File: src/rtl/padder_200_pkg.sv
// Shared constants and state encoding for the keccak-f[200] input padder.
package padder_200_pkg;

  localparam int RATE_BYTES = 12;
  localparam int RATE_BITS  = 8 * RATE_BYTES;

  localparam logic [7:0] PAD_FINAL = 8'h80;

  localparam logic [7:0] SUFFIX_KECCAK = 8'h01;
  localparam logic [7:0] SUFFIX_SHA3   = 8'h06;
  localparam logic [7:0] SUFFIX_SHAKE  = 8'h1F;

  typedef enum logic [1:0] {
    ABSORB,
    PAD_EXTRA,
    LAST_WAIT,
    DONE
  } state_t;

endpackage

File: src/rtl/padder_200_fill.sv
// Pad-byte vector and slot mask for a final block whose first n slots hold data.
module padder_200_fill
  import padder_200_pkg::*;
#(
  parameter logic [7:0] SUFFIX = SUFFIX_KECCAK
) (
  input  logic [3:0]           n,
  output logic [RATE_BITS-1:0] pad,
  output logic [RATE_BITS-1:0] mask
);

  // Slots at or beyond n are owned by padding; n == RATE_BYTES means a pure data block.
  always_comb begin
    pad  = '0;
    mask = '0;
    for (int k = 0; k < RATE_BYTES; k++) begin
      if (k == int'(n)) pad[RATE_BITS-1-8*k -: 8] = SUFFIX;
      if (k >= int'(n)) mask[RATE_BITS-1-8*k -: 8] = 8'hFF;
    end
    if (int'(n) < RATE_BYTES) pad[7:0] = pad[7:0] | PAD_FINAL;
  end

endmodule

File: src/rtl/padder_200.sv
// Byte-stream collector and multi-rate padder feeding the keccak-f[200] permutation.
module padder_200
  import padder_200_pkg::*;
#(
  parameter logic [7:0] SUFFIX = SUFFIX_KECCAK
) (
  input  logic                 clk,
  input  logic                 rst,
  input  logic [7:0]           in,
  input  logic                 byte_valid,
  input  logic                 in_ready,
  input  logic                 is_last,
  output logic                 buffer_full,
  output logic [RATE_BITS-1:0] out,
  output logic                 out_ready,
  input  logic                 f_ack,
  output logic                 done
);

  state_t               state;
  logic [3:0]           count;
  logic [3:0]           n;
  logic [RATE_BITS-1:0] merged;
  logic [RATE_BITS-1:0] pad;
  logic [RATE_BITS-1:0] mask;

  assign n           = count + {3'b000, byte_valid};
  assign buffer_full = out_ready;

  padder_200_fill #(.SUFFIX(SUFFIX)) u_fill (
    .n    (n),
    .pad  (pad),
    .mask (mask)
  );

  // The block register doubles as the collection buffer; the incoming byte lands in slot count.
  always_comb begin
    merged = out;
    for (int k = 0; k < RATE_BYTES; k++) begin
      if (byte_valid && (k == int'(count))) merged[RATE_BITS-1-8*k -: 8] = in;
    end
  end

  always_ff @(posedge clk) begin
    if (rst) begin
      state     <= ABSORB;
      count     <= '0;
      out       <= '0;
      out_ready <= 1'b0;
      done      <= 1'b0;
    end else begin
      case (state)
        ABSORB: begin
          if (out_ready) begin
            if (f_ack) begin
              out_ready <= 1'b0;
              out       <= '0;
              count     <= '0;
            end
          end else if (in_ready) begin
            if (is_last) begin
              out       <= (merged & ~mask) | pad;
              out_ready <= 1'b1;
              count     <= '0;
              state     <= (n == 4'(RATE_BYTES)) ? PAD_EXTRA : LAST_WAIT;
            end else if (byte_valid) begin
              out <= merged;
              if (count == 4'(RATE_BYTES - 1)) begin
                count     <= '0;
                out_ready <= 1'b1;
              end else begin
                count <= count + 4'd1;
              end
            end
          end
        end
        // Message ended exactly on a block boundary: padding needs a whole block of its own.
        PAD_EXTRA: begin
          if (f_ack) begin
            out   <= {SUFFIX, 80'h0, PAD_FINAL};
            state <= LAST_WAIT;
          end
        end
        LAST_WAIT: begin
          if (f_ack) begin
            out_ready <= 1'b0;
            out       <= '0;
            done      <= 1'b1;
            state     <= DONE;
          end
        end
        DONE: begin
        end
      endcase
    end
  end

endmodule

File: config.mk
export PLATFORM = ihp-sg13g2
export DESIGN_NAME = padder_200
export DESIGN_NICKNAME = d
export VERILOG_FILES = /design/src/rtl/padder_200_pkg.sv /design/src/rtl/padder_200_fill.sv /design/src/rtl/padder_200.sv
export SDC_FILE = /design/constraint.sdc
export NUM_CORES = 1
export LEC_CHECK = 0
export BUFFER_PORTS_ARGS = -buffer_cell sg13g2_buf_2
export CORE_ASPECT_RATIO = 0.75
export CORE_MARGIN = 20
export CORE_UTILIZATION = 51
export DETAILED_ROUTE_END_ITERATION = 16
export HOLD_SLACK_MARGIN = 0.03
export PLACE_DENSITY = 0.78
export REMOVE_ABC_BUFFERS = 1
export SYNTH_ARGS = -nofsm -noshare
export SYNTH_HDL_FRONTEND = slang
export SYNTH_SLANG_ARGS = --single-unit
File: constraint.sdc
create_clock -name clk -period 1.1 [get_ports clk]
set_input_delay 0.22 -clock clk [delete_from_list [all_inputs] [get_ports clk]]
set_output_delay 0.22 -clock clk [all_outputs]
set_load 0.02 [all_outputs]
File: ihp-sg13g2_excerpts/config.mk
# From ihp-sg13g2/config.mk (excerpt)
# The design's config.mk overrides what is set with ?=.
export DONT_USE_CELLS += \
sg13g2_lgcp_1 \
sg13g2_sighold \
sg13g2_slgcp_1 \
sg13g2_dfrbp_2
export IO_PLACER_V ?= Metal2
export IO_PLACER_H ?= Metal3
export CORE_MARGIN ?= 17.5
export PLACE_DENSITY ?= 0.65
export MIN_ROUTING_LAYER    ?= Metal2
export MAX_ROUTING_LAYER    ?= Metal5
File: ihp-sg13g2_excerpts/tech.lef
# From ihp-sg13g2/lef/sg13g2_tech.lef (excerpt)
LAYER Metal1
  TYPE ROUTING ;
  DIRECTION HORIZONTAL ;
  PITCH 0.42 ;
  WIDTH 0.16 ;
END Metal1
LAYER Metal2
  TYPE ROUTING ;
  DIRECTION VERTICAL ;
  PITCH 0.48 ;
  WIDTH 0.20 ;
END Metal2
LAYER Metal3
  TYPE ROUTING ;
  DIRECTION HORIZONTAL ;
  PITCH 0.42 ;
  WIDTH 0.20 ;
END Metal3
LAYER Metal4
  TYPE ROUTING ;
  DIRECTION VERTICAL ;
  PITCH 0.48 ;
  WIDTH 0.20 ;
END Metal4
LAYER Metal5
  TYPE ROUTING ;
  DIRECTION HORIZONTAL ;
  PITCH 0.42 ;
  WIDTH 0.20 ;
END Metal5
# From ihp-sg13g2/lef/sg13g2_stdcell.lef (excerpt)
SITE CoreSite
  CLASS CORE ;
  SIZE 0.48 BY 3.78 ;
END CoreSite
File: ihp-sg13g2_excerpts/setRC.tcl
# From ihp-sg13g2/setRC.tcl (excerpt)
# Resistance in kohm and capacitance in pF, per um of wire. Final timing uses extracted values instead.
set_layer_rc -layer Metal2 -resistance 2.53519E-03 -capacitance 1.69121E-04
set_layer_rc -layer Metal3 -resistance 1.54329E-03 -capacitance 1.82832E-04
set_layer_rc -layer Metal4 -resistance 6.31424E-04 -capacitance 1.66454E-04
set_layer_rc -layer Metal5 -resistance 6.84051E-04 -capacitance 8.57431E-05
set_wire_rc -signal -resistance 2.07259E-03 -capacitance 1.73072E-04
set_wire_rc -clock -resistance 2.48603E-03 -capacitance 1.44812E-04
File: ihp-sg13g2_excerpts/cells.lib
/* Excerpt of the cell library that the flow read, with its values unchanged. It holds, for a
   selection of cell families, the type with the most total area after synthesis (run 1). Some cells
   of the worst setup path after synthesis (run 1) are included. Delay tables are given for some
   arcs of that path. Where several tables fit an arc's edges, the slowest sets its delay; tables
   that set no delay on this path are left out. Further tables are examples, with their first few
   index points only. Other cells, attributes and tables are omitted. */
/* ihp-sg13g2/lib/sg13g2_stdcell_typ_1p20V_25C.lib */
library (sg13g2_stdcell_typ_1p20V_25C) {
  delay_model : table_lookup;
  capacitive_load_unit (1,pf);
  leakage_power_unit : "1pW";
  time_unit : "1ns";
  voltage_unit : "1V";
  nom_temperature : 25;
  nom_voltage : 1.2;
  operating_conditions (sg13g2_stdcell_typ_1p20V_25C) {
    process : 1;
    temperature : 25;
    voltage : 1.2;
  }
  power_lut_template (POWER_7x7ds1) {
    variable_1 : input_transition_time;
    variable_2 : total_output_net_capacitance;
  }
  lu_table_template (TIMING_DELAY_7x7ds1) {
    variable_1 : input_net_transition;
    variable_2 : total_output_net_capacitance;
  }
  power_lut_template (passive_POWER_7x1ds1) {
    variable_1 : input_transition_time;
  }
  cell (sg13g2_a21o_1) {
    area : 12.7008;
    pin (X) {
      direction : "output";
      function : "((A1*A2)+B1)";
      timing () {
        related_pin : "A1";
        timing_sense : positive_unate;
        timing_type : combinational;
        when : "!B1";
        cell_rise (TIMING_DELAY_7x7ds1) {
          index_1 ("0.0186, 0.0966, 0.174, 0.3294, 0.6408, 1.263, 2.5074");
          index_2 ("0.001, 0.0234, 0.039, 0.0648, 0.108, 0.18, 0.3");
          values ( \
            "0.0807687, 0.15146, 0.195473, 0.267231, 0.386899, 0.586296, 0.918436", \
            "0.116643, 0.187459, 0.231451, 0.303439, 0.423359, 0.623019, 0.954578", \
            "0.142067, 0.214006, 0.258032, 0.330026, 0.450148, 0.649615, 0.981533", \
            "0.179515, 0.252822, 0.297045, 0.368987, 0.488854, 0.688005, 1.02054", \
            "0.23237, 0.310828, 0.354629, 0.426105, 0.545922, 0.745166, 1.07728", \
            "0.304206, 0.395567, 0.439475, 0.510596, 0.629839, 0.829268, 1.1608", \
            "0.396364, 0.507762, 0.554141, 0.625639, 0.74573, 0.944857, 1.27636" \
          );
        }
      }
    }
    pin (A1) {
      direction : "input";
      capacitance : 0.00271758;
    }
    pin (A2) {
      direction : "input";
      capacitance : 0.00280734;
    }
    pin (B1) {
      direction : "input";
      capacitance : 0.00263163;
    }
  }
  cell (sg13g2_buf_8) {
    area : 23.5872;
    pin (X) {
      direction : "output";
      function : "A";
      timing () {
        related_pin : "A";
        timing_sense : positive_unate;
        timing_type : combinational;
        cell_rise (TIMING_DELAY_7x7ds1) {
          index_1 ("0.0186, 0.0966, 0.174, 0.3294, 0.6408, 1.263, 2.5074");
          index_2 ("0.001, 0.1872, 0.312, 0.5184, 0.864, 1.44, 2.4");
          values ( \
            "0.0558704, 0.128711, 0.172578, 0.244419, 0.365035, 0.565099, 0.898737", \
            "0.0936785, 0.167695, 0.211413, 0.283443, 0.403843, 0.604508, 0.938082", \
            "0.118276, 0.194256, 0.23788, 0.309986, 0.430223, 0.630608, 0.964049", \
            "0.153844, 0.234287, 0.277558, 0.348997, 0.468887, 0.668695, 1.00243", \
            "0.202884, 0.292883, 0.335451, 0.406911, 0.526009, 0.725633, 1.05896", \
            "0.269509, 0.377137, 0.419155, 0.489546, 0.608051, 0.806617, 1.13888", \
            "0.359444, 0.487487, 0.536873, 0.606497, 0.725066, 0.923544, 1.25452" \
          );
        }
      }
    }
    pin (A) {
      direction : "input";
      capacitance : 0.00856578;
    }
  }
  cell (sg13g2_dfrbpq_1) {
    area : 48.9888;
    cell_leakage_power : 510.516;
    pin (Q) {
      direction : "output";
      function : "IQ";
    }
    pin (CLK) {
      direction : "input";
      capacitance : 0.00276968;
      internal_power () {
        rise_power (passive_POWER_7x1ds1) {
          index_1 ("0.0186, 0.0966, 0.174");
          values ( \
            "0.0110468, 0.0106605, 0.0106869" \
          );
        }
      }
    }
    pin (D) {
      direction : "input";
      capacitance : 0.00141962;
    }
    pin (RESET_B) {
      direction : "input";
      capacitance : 0.00508666;
    }
    ff (IQ,IQN) {
      clear : "RESET_B'";
      clocked_on : "CLK";
      next_state : "D";
    }
  }
  cell (sg13g2_nand2_1) {
    area : 7.2576;
    cell_leakage_power : 81.2456;
    pin (Y) {
      direction : "output";
      function : "!(A*B)";
    }
    pin (A) {
      direction : "input";
      capacitance : 0.00288593;
    }
    pin (B) {
      direction : "input";
      capacitance : 0.00297812;
    }
  }
  cell (sg13g2_nor2_1) {
    area : 7.2576;
    cell_leakage_power : 82.9235;
    pin (Y) {
      direction : "output";
      function : "!(A+B)";
    }
    pin (A) {
      direction : "input";
      capacitance : 0.00304068;
    }
    pin (B) {
      direction : "input";
      capacitance : 0.00291906;
    }
  }
  cell (sg13g2_o21ai_1) {
    area : 9.072;
    cell_leakage_power : 126.64;
    pin (Y) {
      direction : "output";
      function : "!((A1+A2)*B1)";
      timing () {
        related_pin : "A1";
        timing_sense : negative_unate;
        timing_type : combinational;
        cell_rise (TIMING_DELAY_7x7ds1) {
          index_1 ("0.0186, 0.0966, 0.174, 0.3294, 0.6408, 1.263, 2.5074");
          index_2 ("0.001, 0.0234, 0.039, 0.0648, 0.108, 0.18, 0.3");
          values ( \
            "0.0668415, 0.223627, 0.330984, 0.508018, 0.804765, 1.29807, 2.12143", \
            "0.0953483, 0.256032, 0.363672, 0.540956, 0.837477, 1.33134, 2.15476", \
            "0.113884, 0.283765, 0.391799, 0.569293, 0.86581, 1.36012, 2.18272", \
            "0.14018, 0.334521, 0.447091, 0.626565, 0.923634, 1.41808, 2.24234", \
            "0.177062, 0.419033, 0.545726, 0.737104, 1.04045, 1.5361, 2.35958", \
            "0.230108, 0.545586, 0.69841, 0.92049, 1.25197, 1.76604, 2.59242", \
            "0.311662, 0.729801, 0.929623, 1.20332, 1.59581, 2.17108, 3.04503" \
          );
        }
      }
      internal_power () {
        related_pin : "B1";
        rise_power (POWER_7x7ds1) {
          index_1 ("0.0186, 0.0966");
          index_2 ("0.001, 0.0234");
          values ( \
            "0.00172614, 0.00224959", \
            "0.00156982, 0.00200902" \
          );
        }
      }
    }
    pin (A1) {
      direction : "input";
      capacitance : 0.00337155;
    }
    pin (A2) {
      direction : "input";
      capacitance : 0.0033406;
    }
    pin (B1) {
      direction : "input";
      capacitance : 0.00320963;
    }
  }
}
[Use of the excerpt's cells after synthesis (run 1)]
Instances and area
  dfrbpq_1: number 104, total area 5094.8 um2
  o21ai_1: number 77, total area 698.5 um2
  nand2_1: number 62, total area 450.0 um2
  nor2_1: number 57, total area 413.7 um2
  a21o_1: number 32, total area 406.4 um2
  buf_8: number 10, total area 235.9 um2
  types not in the excerpt (29): number 330, total area 3357.7 um2
  total: number 672, total area 10657.1 um2

[Worst setup path after synthesis (run 1), arc by arc]
Ideal clock, no wire load.
Launch
  kind: in2reg
  arrival at the input port: 0.2200 ns
Arc by arc
  buf_8: arc A -> X, transitions fall -> fall, input transition 0.0000 ns, output load 0.0252 pF, arc delay 0.0627 ns, arrival at the output 0.2827 ns
  o21ai_1: arc A1 -> Y, transitions fall -> rise, input transition 0.0244 ns, output load 0.0081 pF, arc delay 0.1185 ns, arrival at the output 0.4012 ns
  a21o_1: arc A2 -> X, transitions rise -> rise, input transition 0.1154 ns, output load 0.0039 pF, arc delay 0.1329 ns, arrival at the output 0.5341 ns
  buf_4: arc A -> X, transitions rise -> rise, input transition 0.0331 ns, output load 0.0241 pF, arc delay 0.0975 ns, arrival at the output 0.6316 ns
  a21o_1: arc A1 -> X, transitions rise -> rise, input transition 0.0416 ns, output load 0.0122 pF, arc delay 0.1266 ns, arrival at the output 0.7582 ns
  buf_8: arc A -> X, transitions rise -> rise, input transition 0.0638 ns, output load 0.0398 pF, arc delay 0.0931 ns, arrival at the output 0.8513 ns
  buf_4: arc A -> X, transitions rise -> rise, input transition 0.0350 ns, output load 0.0346 pF, arc delay 0.1072 ns, arrival at the output 0.9585 ns
  o21ai_1: arc A1 -> Y, transitions rise -> fall, input transition 0.0516 ns, output load 0.0030 pF, arc delay 0.0667 ns, arrival at the output 1.0251 ns
  a21oi_1: arc A1 -> Y, transitions fall -> rise, input transition 0.0596 ns, output load 0.0014 pF, arc delay 0.0629 ns, arrival at the output 1.0881 ns
End of the path
  data arrival time: 1.0881 ns
  required time: 0.9737 ns
  path slack: -0.1144 ns

==> qor.txt, run 1 <==
Final ANT Viol Nets: 0
Worst EP arrival: 1.50 ns
Sequential share of the synthesized area: 0.478
Final min period: 1.33 ns
CP endpoint kind: register
Filler cells: 798
Startpoint Class: register
Tcrit/Tclk final: 1.21
Max_cap viols: 0
Synth Cell Area: 0.0107 mm²
Die Y: 165 µm
Final Skew: 0.0103 ns
CTS buffer count: 17
Cell Rows: 32
TritonCTS clock tree: built
Most frequent cell after synthesis: dfrbpq_1
Final Max Slew Viols: 0
Actual slew at the worst max-slew pin: 0.227 ns
Clock sink total: 104
RePlAce Congestion: 0.531
Maximum buffer depth of the clock tree: 2
Setup ws final: -0.232 ns
Full die area: 0.0342 mm²
Largest net degree at the start of global routing: 17
Worst skew pair latency: 0.30 ns
Combinational share of power: 0.116
Syn-to-layout area delta: 43.9%
I/O Pins: 113
Die Wd: 207 µm
Fmax: 0.751 GHz
Global-route wire length before repair: 45100 µm
CTS root buf: buf_8
Failing checks: fanout limit, setup timing
Synth Register Bits: 104
Avg Cell Area, Syn: 15.9 µm²
Num tapcells: 0
WP data required: 1.26 ns
Clk pwr share: 0.348
Yosys top cell by area: dfrbpq_1
Max VDD drop: 18.7 mV
Pre-Repair DR Iteration Count: 7
Post-Synthesis Cells: 672
Total wire length: 32800 µm
Yosys warns: 1
Starting Density: 0.529
Vias: 6870
Overall Global Routing Usage: 0.117
Total gr overflow: 0
Via density: 6.27
Pins over their fanout limit: 1
Fin nets: 1104
Clock transition at path regs: 0.03 ns
Number of remaining DRC errors: 0
Max Fanout on Critical Path: 8
Final Power: 9680 µW
H-tree levels: 4
Diodes inserted: 0
Routed len/inst: 29.9 µm
Hold Violations, Final: 0
P_sw: 1840 µW
Worst slew margin: 0.910
Cts-stage hold buffer count: 0
PwrDens: 631 mW/mm²
Unrepaired setup endpoints after global routing: yes
Sequential share of power: 0.536
Worst Hold Class: primary input to register
Synth top area cells: dfrbpq_1 (48%), o21ai_1 (6.6%), nand2_1 (4.2%), nor2_1 (3.9%), a21o_1 (3.8%)
Unique masters post-synth: 35
DP Area: 0.0134 mm²
Final setup viols: 99
Place WS: -0.487 ns
Placeable Area: 0.0201 mm²
Synth top area share: 0.478
DR iter-0 viols: 707
Initial antenna violation count: 0
Sw frac: 0.190
IO buf count: 112
Share of layout cells above drive strength 1: 0.291
Vias in the first global route: 6386
Leak: 0.436 µW
Dpl hpwl: 22100 µm
Design Area, Final: 0.0153 mm²
Outcome: finished with violations
Ys flop type: dfrbpq_1
Int Pwr: 7840 µW
Top cells by count, synth: dfrbpq_1 (104), o21ai_1 (77), nand2_1 (62)
Class of the most critical setup path: register to register
-- per-stage QoR --
step / setup TNS, ns / instances / utilization / hold WS [ns]
2_1_floorplan: -42.19 / 709 / - / 0.273
3_3_place_gp: -20.71 / 1020 / 0.666 / 0.277
3_5_place_dp: -36.50 / 1022 / 0.667 / 0.278
4_1_cts: -6.70 / 1078 / 0.741 / 0.172
5_1_grt: -17.98 / 1096 / 0.761 / 0.195
6_report: -15.12 / 1096 / 0.761 / 0.186
-- flip-flops by register name (all words and copies together), names as in the netlist --
name and flops:
state 2, done 1, count 4, buffer_full 1, out 96
-- worst paths after layout --
kind / from / endpoint / slack (ns) / cells after the start
max: count[2] / out[64] / -0.23 / 9
min: in[1] / out[41] / 0.19 / 3
max reg2reg: count[2] / out[64] / -0.23 / 9
min reg2reg: done / done / 0.28 / 2
-- kinds of logic (layout without fill, tap and decap cells) --
family                 count (synthesis)  after routing  share of synthesized area
AND/OR/NAND/NOR                      284            284                      0.240
flip-flops                           104            104                      0.478
other                                  1            104                   0.000681
buffers and inverters                 91            412                     0.0879
AO/OA/AOI/OAI                        180            180                      0.174
multiplexers                          10             10                     0.0170
XOR/XNOR                               2              2                    0.00272
-- placed cells by master, fill, tap and decap left out, types with 6 or more instances in the layout --
cell type / instances
or2_1: 9
nor2_2: 31
and2_1: 10
buf_8: 33
nand3_1: 35
nand2_1: 50
dfrbpq_1: 97
inv_1: 33
buf_4: 14
buf_2: 166
nor3_1: 8
buf_1: 147
nor3_2: 6
dfrbpq_2: 7
nor2b_1: 32
a21oi_1: 31
nand2b_1: 10
mux2_1: 10
nand2_2: 12
a221oi_1: 7
tiehi: 104
a22oi_1: 19
buf_16: 19
o21ai_1: 77
a21oi_2: 14
a21o_1: 31
nor2_1: 29
nand4_1: 15
-- critical path, stage by stage (launching register included) --
cell and delay (ns):
dfrbpq_2 0.19, buf_8 0.09, nor2_2 0.14, buf_1 0.12, buf_2 0.09, and3_1 0.17, buf_1 0.11, nand2b_2 0.10
o21ai_1 0.09, o21ai_1 0.10
-- layout make-up --
cell class	instances	area [µm²]	share of cell area
clock inverter	8	43.5	0.00284
inverter	25	136	0.00887
timing repair buffer	362	3670	0.239
tie	104	755	0.0492
clock buffer	17	749	0.0489
sequential	104	5110	0.333
multi-input combinational	476	4880	0.318
-- power by group through the flow --
stage,clock [µW],sequential (µW),combinational [µW]
6_report,3370,5190,1120
3_3_place_gp,0,5230,869
2_1_floorplan,0,5260,365
4_1_cts,3380,5190,979
5_1_grt,3510,5190,1180
3_5_place_dp,0,5240,893
-- repair_timing --
item,in CTS,in global routing
gates resized for setup,90,52
setup buffers,35,20
pin swaps,74,50
endpoints found under the setup margin,102,100
-- routing by layer --
metal	wire [µm]	share of wire	GRT usage	vias to the layer above
Metal3	14100	0.43	0.187	516
Metal4	3570	0.11	0.0107	20
Metal2	15000	0.46	0.282	3197
Metal1	-	-	-	3137
Metal5	142	0.0043	0	-
Note: power is estimated with default switching activity, not from simulation.
==> inputs of run 2 (changes only) <==
- PLACE_DENSITY: 0.78 -> 0.76
==> run 2 against run 1 <==
The run still ends with fanout limit, setup timing unresolved; worst setup slack got worse by 0.056 ns; first-iteration DRC count decreased by 19%; sequential cell count stayed put; critical path depth shrank 2; via count shrank 1.5%; utilization is essentially flat; critical path type unchanged; largest cell class unchanged; largest power group unchanged.
==> qor.txt, run 2 (synthesis gave the netlist of run 1 again) <==
Diodes inserted: 0
Fmax: 0.720 GHz
FF/Latch Area: 0.00511 mm²
Pins over their fanout limit: 1
Final setup viols: 99
FF-to-FF End: out[51]
RePlAce Congestion: 0.533
Clock transition at path regs: 0.03 ns
P_sw: 1820 µW
Overall Global Routing Usage: 0.115
Metal4 Use GR: 0.00833
Area of the multi-input gates: 0.00493 mm²
Final ANT Viol Nets: 0
Combinational share of power: 0.119
Final Skew: 0.0222 ns
Clock sink total: 104
Die Y: 165 µm
Max FFs per register: 96
Share of layout cells above drive strength 1: 0.298
Routed len/inst: 29.2 µm
Initial antenna violation count: 0
Global-route wire length before repair: 44300 µm
Total gr overflow: 0
Tcrit/Tclk final: 1.26
Die Wd: 207 µm
Dpl hpwl: 21800 µm
Clk pwr share: 0.345
Biggest regs: out: 96 flops, count: 4 flops, state: 2 flops
Worst slew margin: 0.902
Metal3 global-route usage: 0.176
Number of remaining DRC errors: 0
Worst Hold Class: primary input to register
PwrDens: 631 mW/mm²
Final Max Slew Viols: 0
Vias in the first global route: 6317
Sw frac: 0.188
Max VDD drop: 12.1 mV
Vias: 6770
CTS buffer count: 17
Maximum buffer depth of the clock tree: 2
Reg-to-reg setup timing slack: -0.29 ns
Hold Crit Endpoint: done
Via density: 6.19
Starting Density: 0.529
CTS root buf: buf_8
Total wire length: 31900 µm
GRT Max-Usage Layer: Metal2
Placeable Area: 0.0201 mm²
Leak: 0.430 µW
Num tapcells: 0
Actual slew at the worst max-slew pin: 0.246 ns
WHS Path Cells: 2
DP Area: 0.0133 mm²
Cell Rows: 32
Unrepaired setup endpoints after global routing: yes
Commonest non-fill, non-tap cells in the layout: buf_2 (166), buf_1 (144), tiehi (104), dfrbpq_1 (97), o21ai_1 (77)
IO buf count: 112
Pre-Repair DR Iteration Count: 5
CP endpoint kind: register
Filler cells: 813
GRT Metal2 Usage: 0.292
Leading cell type in the layout, fill and taps excluded: buf_2
Design Area, Final: 0.0153 mm²
Int Pwr: 7860 µW
Reg-to-Reg Start: count[0]
Syn-to-layout area delta: 44.0%
Worst skew pair latency: 0.31 ns
Outcome: finished with violations
Worst EP arrival: 1.56 ns
Final min period: 1.39 ns
Max_cap viols: 0
H-tree levels: 4
Worst hold slack: 0.0757 ns
Register with the most flip-flops: out
Fin nets: 1101
Hold path start: rst
Startpoint Class: register
R2r worst-path depth: 7
Failing checks: fanout limit, setup timing
Setup ws final: -0.288 ns
Hold Violations, Final: 0
Largest net degree at the start of global routing: 17
Class of the most critical setup path: register to register
DR iter-0 viols: 573
Full die area: 0.0342 mm²
Max Fanout on Critical Path: 7
Sequential share of power: 0.537
WP data required: 1.27 ns
I/O Pins: 113
TritonCTS clock tree: built
-- run 2: worst max-delay path: stages (launching register included) --
cell      delay (ns)
dfrbpq_2        0.23
buf_2           0.11
buf_8           0.08
a21o_1          0.14
a21oi_2         0.09
or4_1           0.25
a21oi_2         0.17
a21o_1          0.16
-- run 2: worst max path at each step --
| stage | depth (start not counted) | slack (ns) | end | startpoint |
|---|---|---|---|---|
| 2_1_floorplan | 5 | -0.61 | out[49] | buffer_full |
| 3_3_place_gp | 9 | -0.25 | out[10] | byte_valid |
| 3_5_place_dp | 9 | -0.34 | out[4] | byte_valid |
| 4_1_cts | 9 | -0.13 | out[69] | state[1] |
| 5_1_grt | 7 | -0.39 | out[54] | count[0] |
| 6_report | 7 | -0.29 | out[51] | count[0] |
-- run 2: repair_timing --
item / CTS / global route
gates resized for setup: 90 / 67
endpoints found under the hold margin: 0 / 0
cloned: 0 / 0
setup endpoints to repair: 101 / 102
pin swaps: 72 / 71
hold buffers: 0 / 0
setup buffers: 47 / 22
-- run 2: routing by layer --
| metal | up-vias | routed length, µm |
|---|---|---|
| Metal1 | 3125 | - |
| Metal2 | 3129 | 15400 |
| Metal3 | 496 | 13100 |
| Metal4 | 20 | 3240 |
| Metal5 | - | 178 |
-- run 2: final cells by class --
type	instances	area share
inverter	25	0.00887
tie	104	0.0492
multi-input combinational	476	0.321
clock buffer	17	0.0488
sequential	104	0.333
timing repair buffer	359	0.236
clock inverter	8	0.00284
-- run 2: power by group through the flow --
stage                     logic (µW)  clock network (µW)  registers [µW]
after floorplan                  365                   0            5260
after global routing            1220                3520            5190
after detailed placement         855                   0            5240
after global placement           837                   0            5230
final                           1150                3340            5190
after CTS                       1030                3380            5190
-- run 2: metrics by stage --
| step | utilization | std cells | setup TNS [ns] | total power [µW] | setup slack [ns] |
|---|---|---|---|---|---|
| 5_1_grt | 0.762 | 1093 | -25.59 | 9920 | -0.395 |
| 6_report | 0.762 | 1093 | -18.46 | 9680 | -0.288 |
| 3_5_place_dp | 0.659 | 1008 | -24.55 | 6090 | -0.335 |
| 4_1_cts | 0.740 | 1077 | -7.97 | 9610 | -0.132 |
| 3_3_place_gp | 0.659 | 1008 | -20.11 | 6070 | -0.247 |
| 2_1_floorplan | - | 709 | -42.19 | 5630 | -0.614 |
==> inputs of run 3 (changes only) <==
- RECOVER_POWER: not set -> 50
==> run 3 against run 2 <==
The flow still finishes with violations (fanout limit, setup timing); power hardly changed; worst hold slack worse by 0.0012 ns; clock-buffer cell count stayed put; sequential share of layout area is 0.20 points higher; via count is 0.16% lower; first-iteration DRC count is 10% higher; critical path type unchanged; critical path depth stayed put; combinational power hardly changed.
==> qor.txt, run 3 (synthesis gave the netlist of run 1 again) <==
Final Skew: 0.0234 ns
Cell chain of the critical path: buf_2 > buf_8 > a21o_1 > a21oi_2 > or4_1 > a21oi_2 > a21o_1
Actual slew at the worst max-slew pin: 0.241 ns
Global-route wire length before repair: 44300 µm
Pre-Repair DR Iteration Count: 5
Class of the most critical setup path: register to register
Via density: 6.18
IO buf count: 112
Final Power: 9680 µW
Tcrit/Tclk final: 1.25
Initial antenna violation count: 0
Syn-to-layout area delta: 43.2%
Worst Hold Class: primary input to register
Max Fanout on Critical Path: 7
Final Max Slew Viols: 0
Cell Rows: 32
Dpl hpwl: 21800 µm
Worst skew pair latency: 0.31 ns
Die Y: 165 µm
Slowest cell on the critical path: or4_1
Maximum buffer depth of the clock tree: 2
Crit-path leading delay family: compound AO/OA/AOI/OAI gates
Cts-stage hold buffer count: 0
Overall Global Routing Usage: 0.115
H-tree levels: 4
WP data required: 1.27 ns
TritonCTS clock tree: built
I/O Pins: 113
CTS root buf: buf_8
Commonest non-fill, non-tap cells in the layout: buf_1 (194), buf_2 (116), tiehi (104), dfrbpq_1 (97), o21ai_1 (77)
Failing checks: fanout limit, setup timing
CTS buffer count: 17
Max VDD drop: 12.1 mV
Clock sink total: 104
CP Buf/Inv Count: 2
Fmax: 0.729 GHz
Pins over their fanout limit: 1
Setup ws final: -0.272 ns
Max_cap viols: 0
PwrDens: 635 mW/mm²
Worst slew margin: 0.904
Final setup viols: 99
Number of remaining DRC errors: 0
Worst EP arrival: 1.54 ns
Register with the most flip-flops: out
CP endpoint kind: register
Startpoint Class: register
Diodes inserted: 0
Crit-path max cell delay: 0.25 ns
Die Wd: 207 µm
Vias: 6759
Num tapcells: 0
DR iter-0 viols: 633
RePlAce Congestion: 0.533
Largest net degree at the start of global routing: 17
Fin nets: 1101
Clock transition at path regs: 0.03 ns
Outcome: finished with violations
Share of layout cells above drive strength 1: 0.253
Final ANT Viol Nets: 0
Leading cell type in the layout, fill and taps excluded: buf_1
Final min period: 1.37 ns
Leak: 0.429 µW
Starting Density: 0.529
Biggest regs: out: 96 flops, count: 4 flops, state: 2 flops
Vias in the first global route: 6317
Hold Violations, Final: 0
Total gr overflow: 0
Max FFs per register: 96
Routed len/inst: 29.1 µm
Full die area: 0.0342 mm²
Unrepaired setup endpoints after global routing: yes
Placeable Area: 0.0201 mm²
Worst hold slack: 0.0745 ns
Total wire length: 31800 µm
[run 3: cell types whose count changed in the layout (fill, tap and decap cells not counted)]
cell,previous run,this run
buf_1,144,194
buf_2,166,116
[run 3: area by class of cell]
cell class	instances	area (µm²)
timing repair buffer	359	3540
clock inverter	8	43.5
inverter	25	136
clock buffer	17	749
multi-input combinational	476	4930
sequential	104	5110
tie	104	755
fill	838	4890
[run 3: what timing repair did]
action | 4_1_cts | 5_1_grt
setup buffers | 47 | 22
pin swaps | 72 | 71
endpoints found under the setup margin | 101 | 102
endpoints found under the hold margin | 0 | 0
resized for setup | 90 | 67
[run 3: metrics by stage]
step	utilization	setup slack, ns	setup TNS (ns)	std cells	instance area, µm²
floorplan	-	-0.614	-42.19	709	10600
global placement	0.659	-0.247	-20.11	1008	13300
detailed placement	0.659	-0.335	-24.55	1008	13300
CTS	0.740	-0.132	-7.97	1077	14900
global route	0.757	-0.395	-25.59	1093	15300
finish	0.757	-0.272	-17.99	1093	15300
[run 3: worst paths after layout]
kind | startpoint | to | slack, ns | cells past startpoint
hold reg to reg | out[71] | out[71] | 0.29 | 2
setup / recovery | count[0] | out[51] | -0.27 | 7
setup reg to reg | count[0] | out[51] | -0.27 | 7
hold / removal | rst | done | 0.07 | 2
[run 3: per-layer routing]
layer,up-vias,GRT usage,routed length [µm]
Metal3,512,0.176,13000
Metal5,-,0,310
Metal1,3126,-,-
Metal2,3092,0.292,15100
Metal4,29,0.00833,3340
[run 3: power by group]
part	internal [µW]	total, µW	switching, µW
sequential	5170	5190	22.9
combinational	490	1150	658
clock	2200	3340	1140
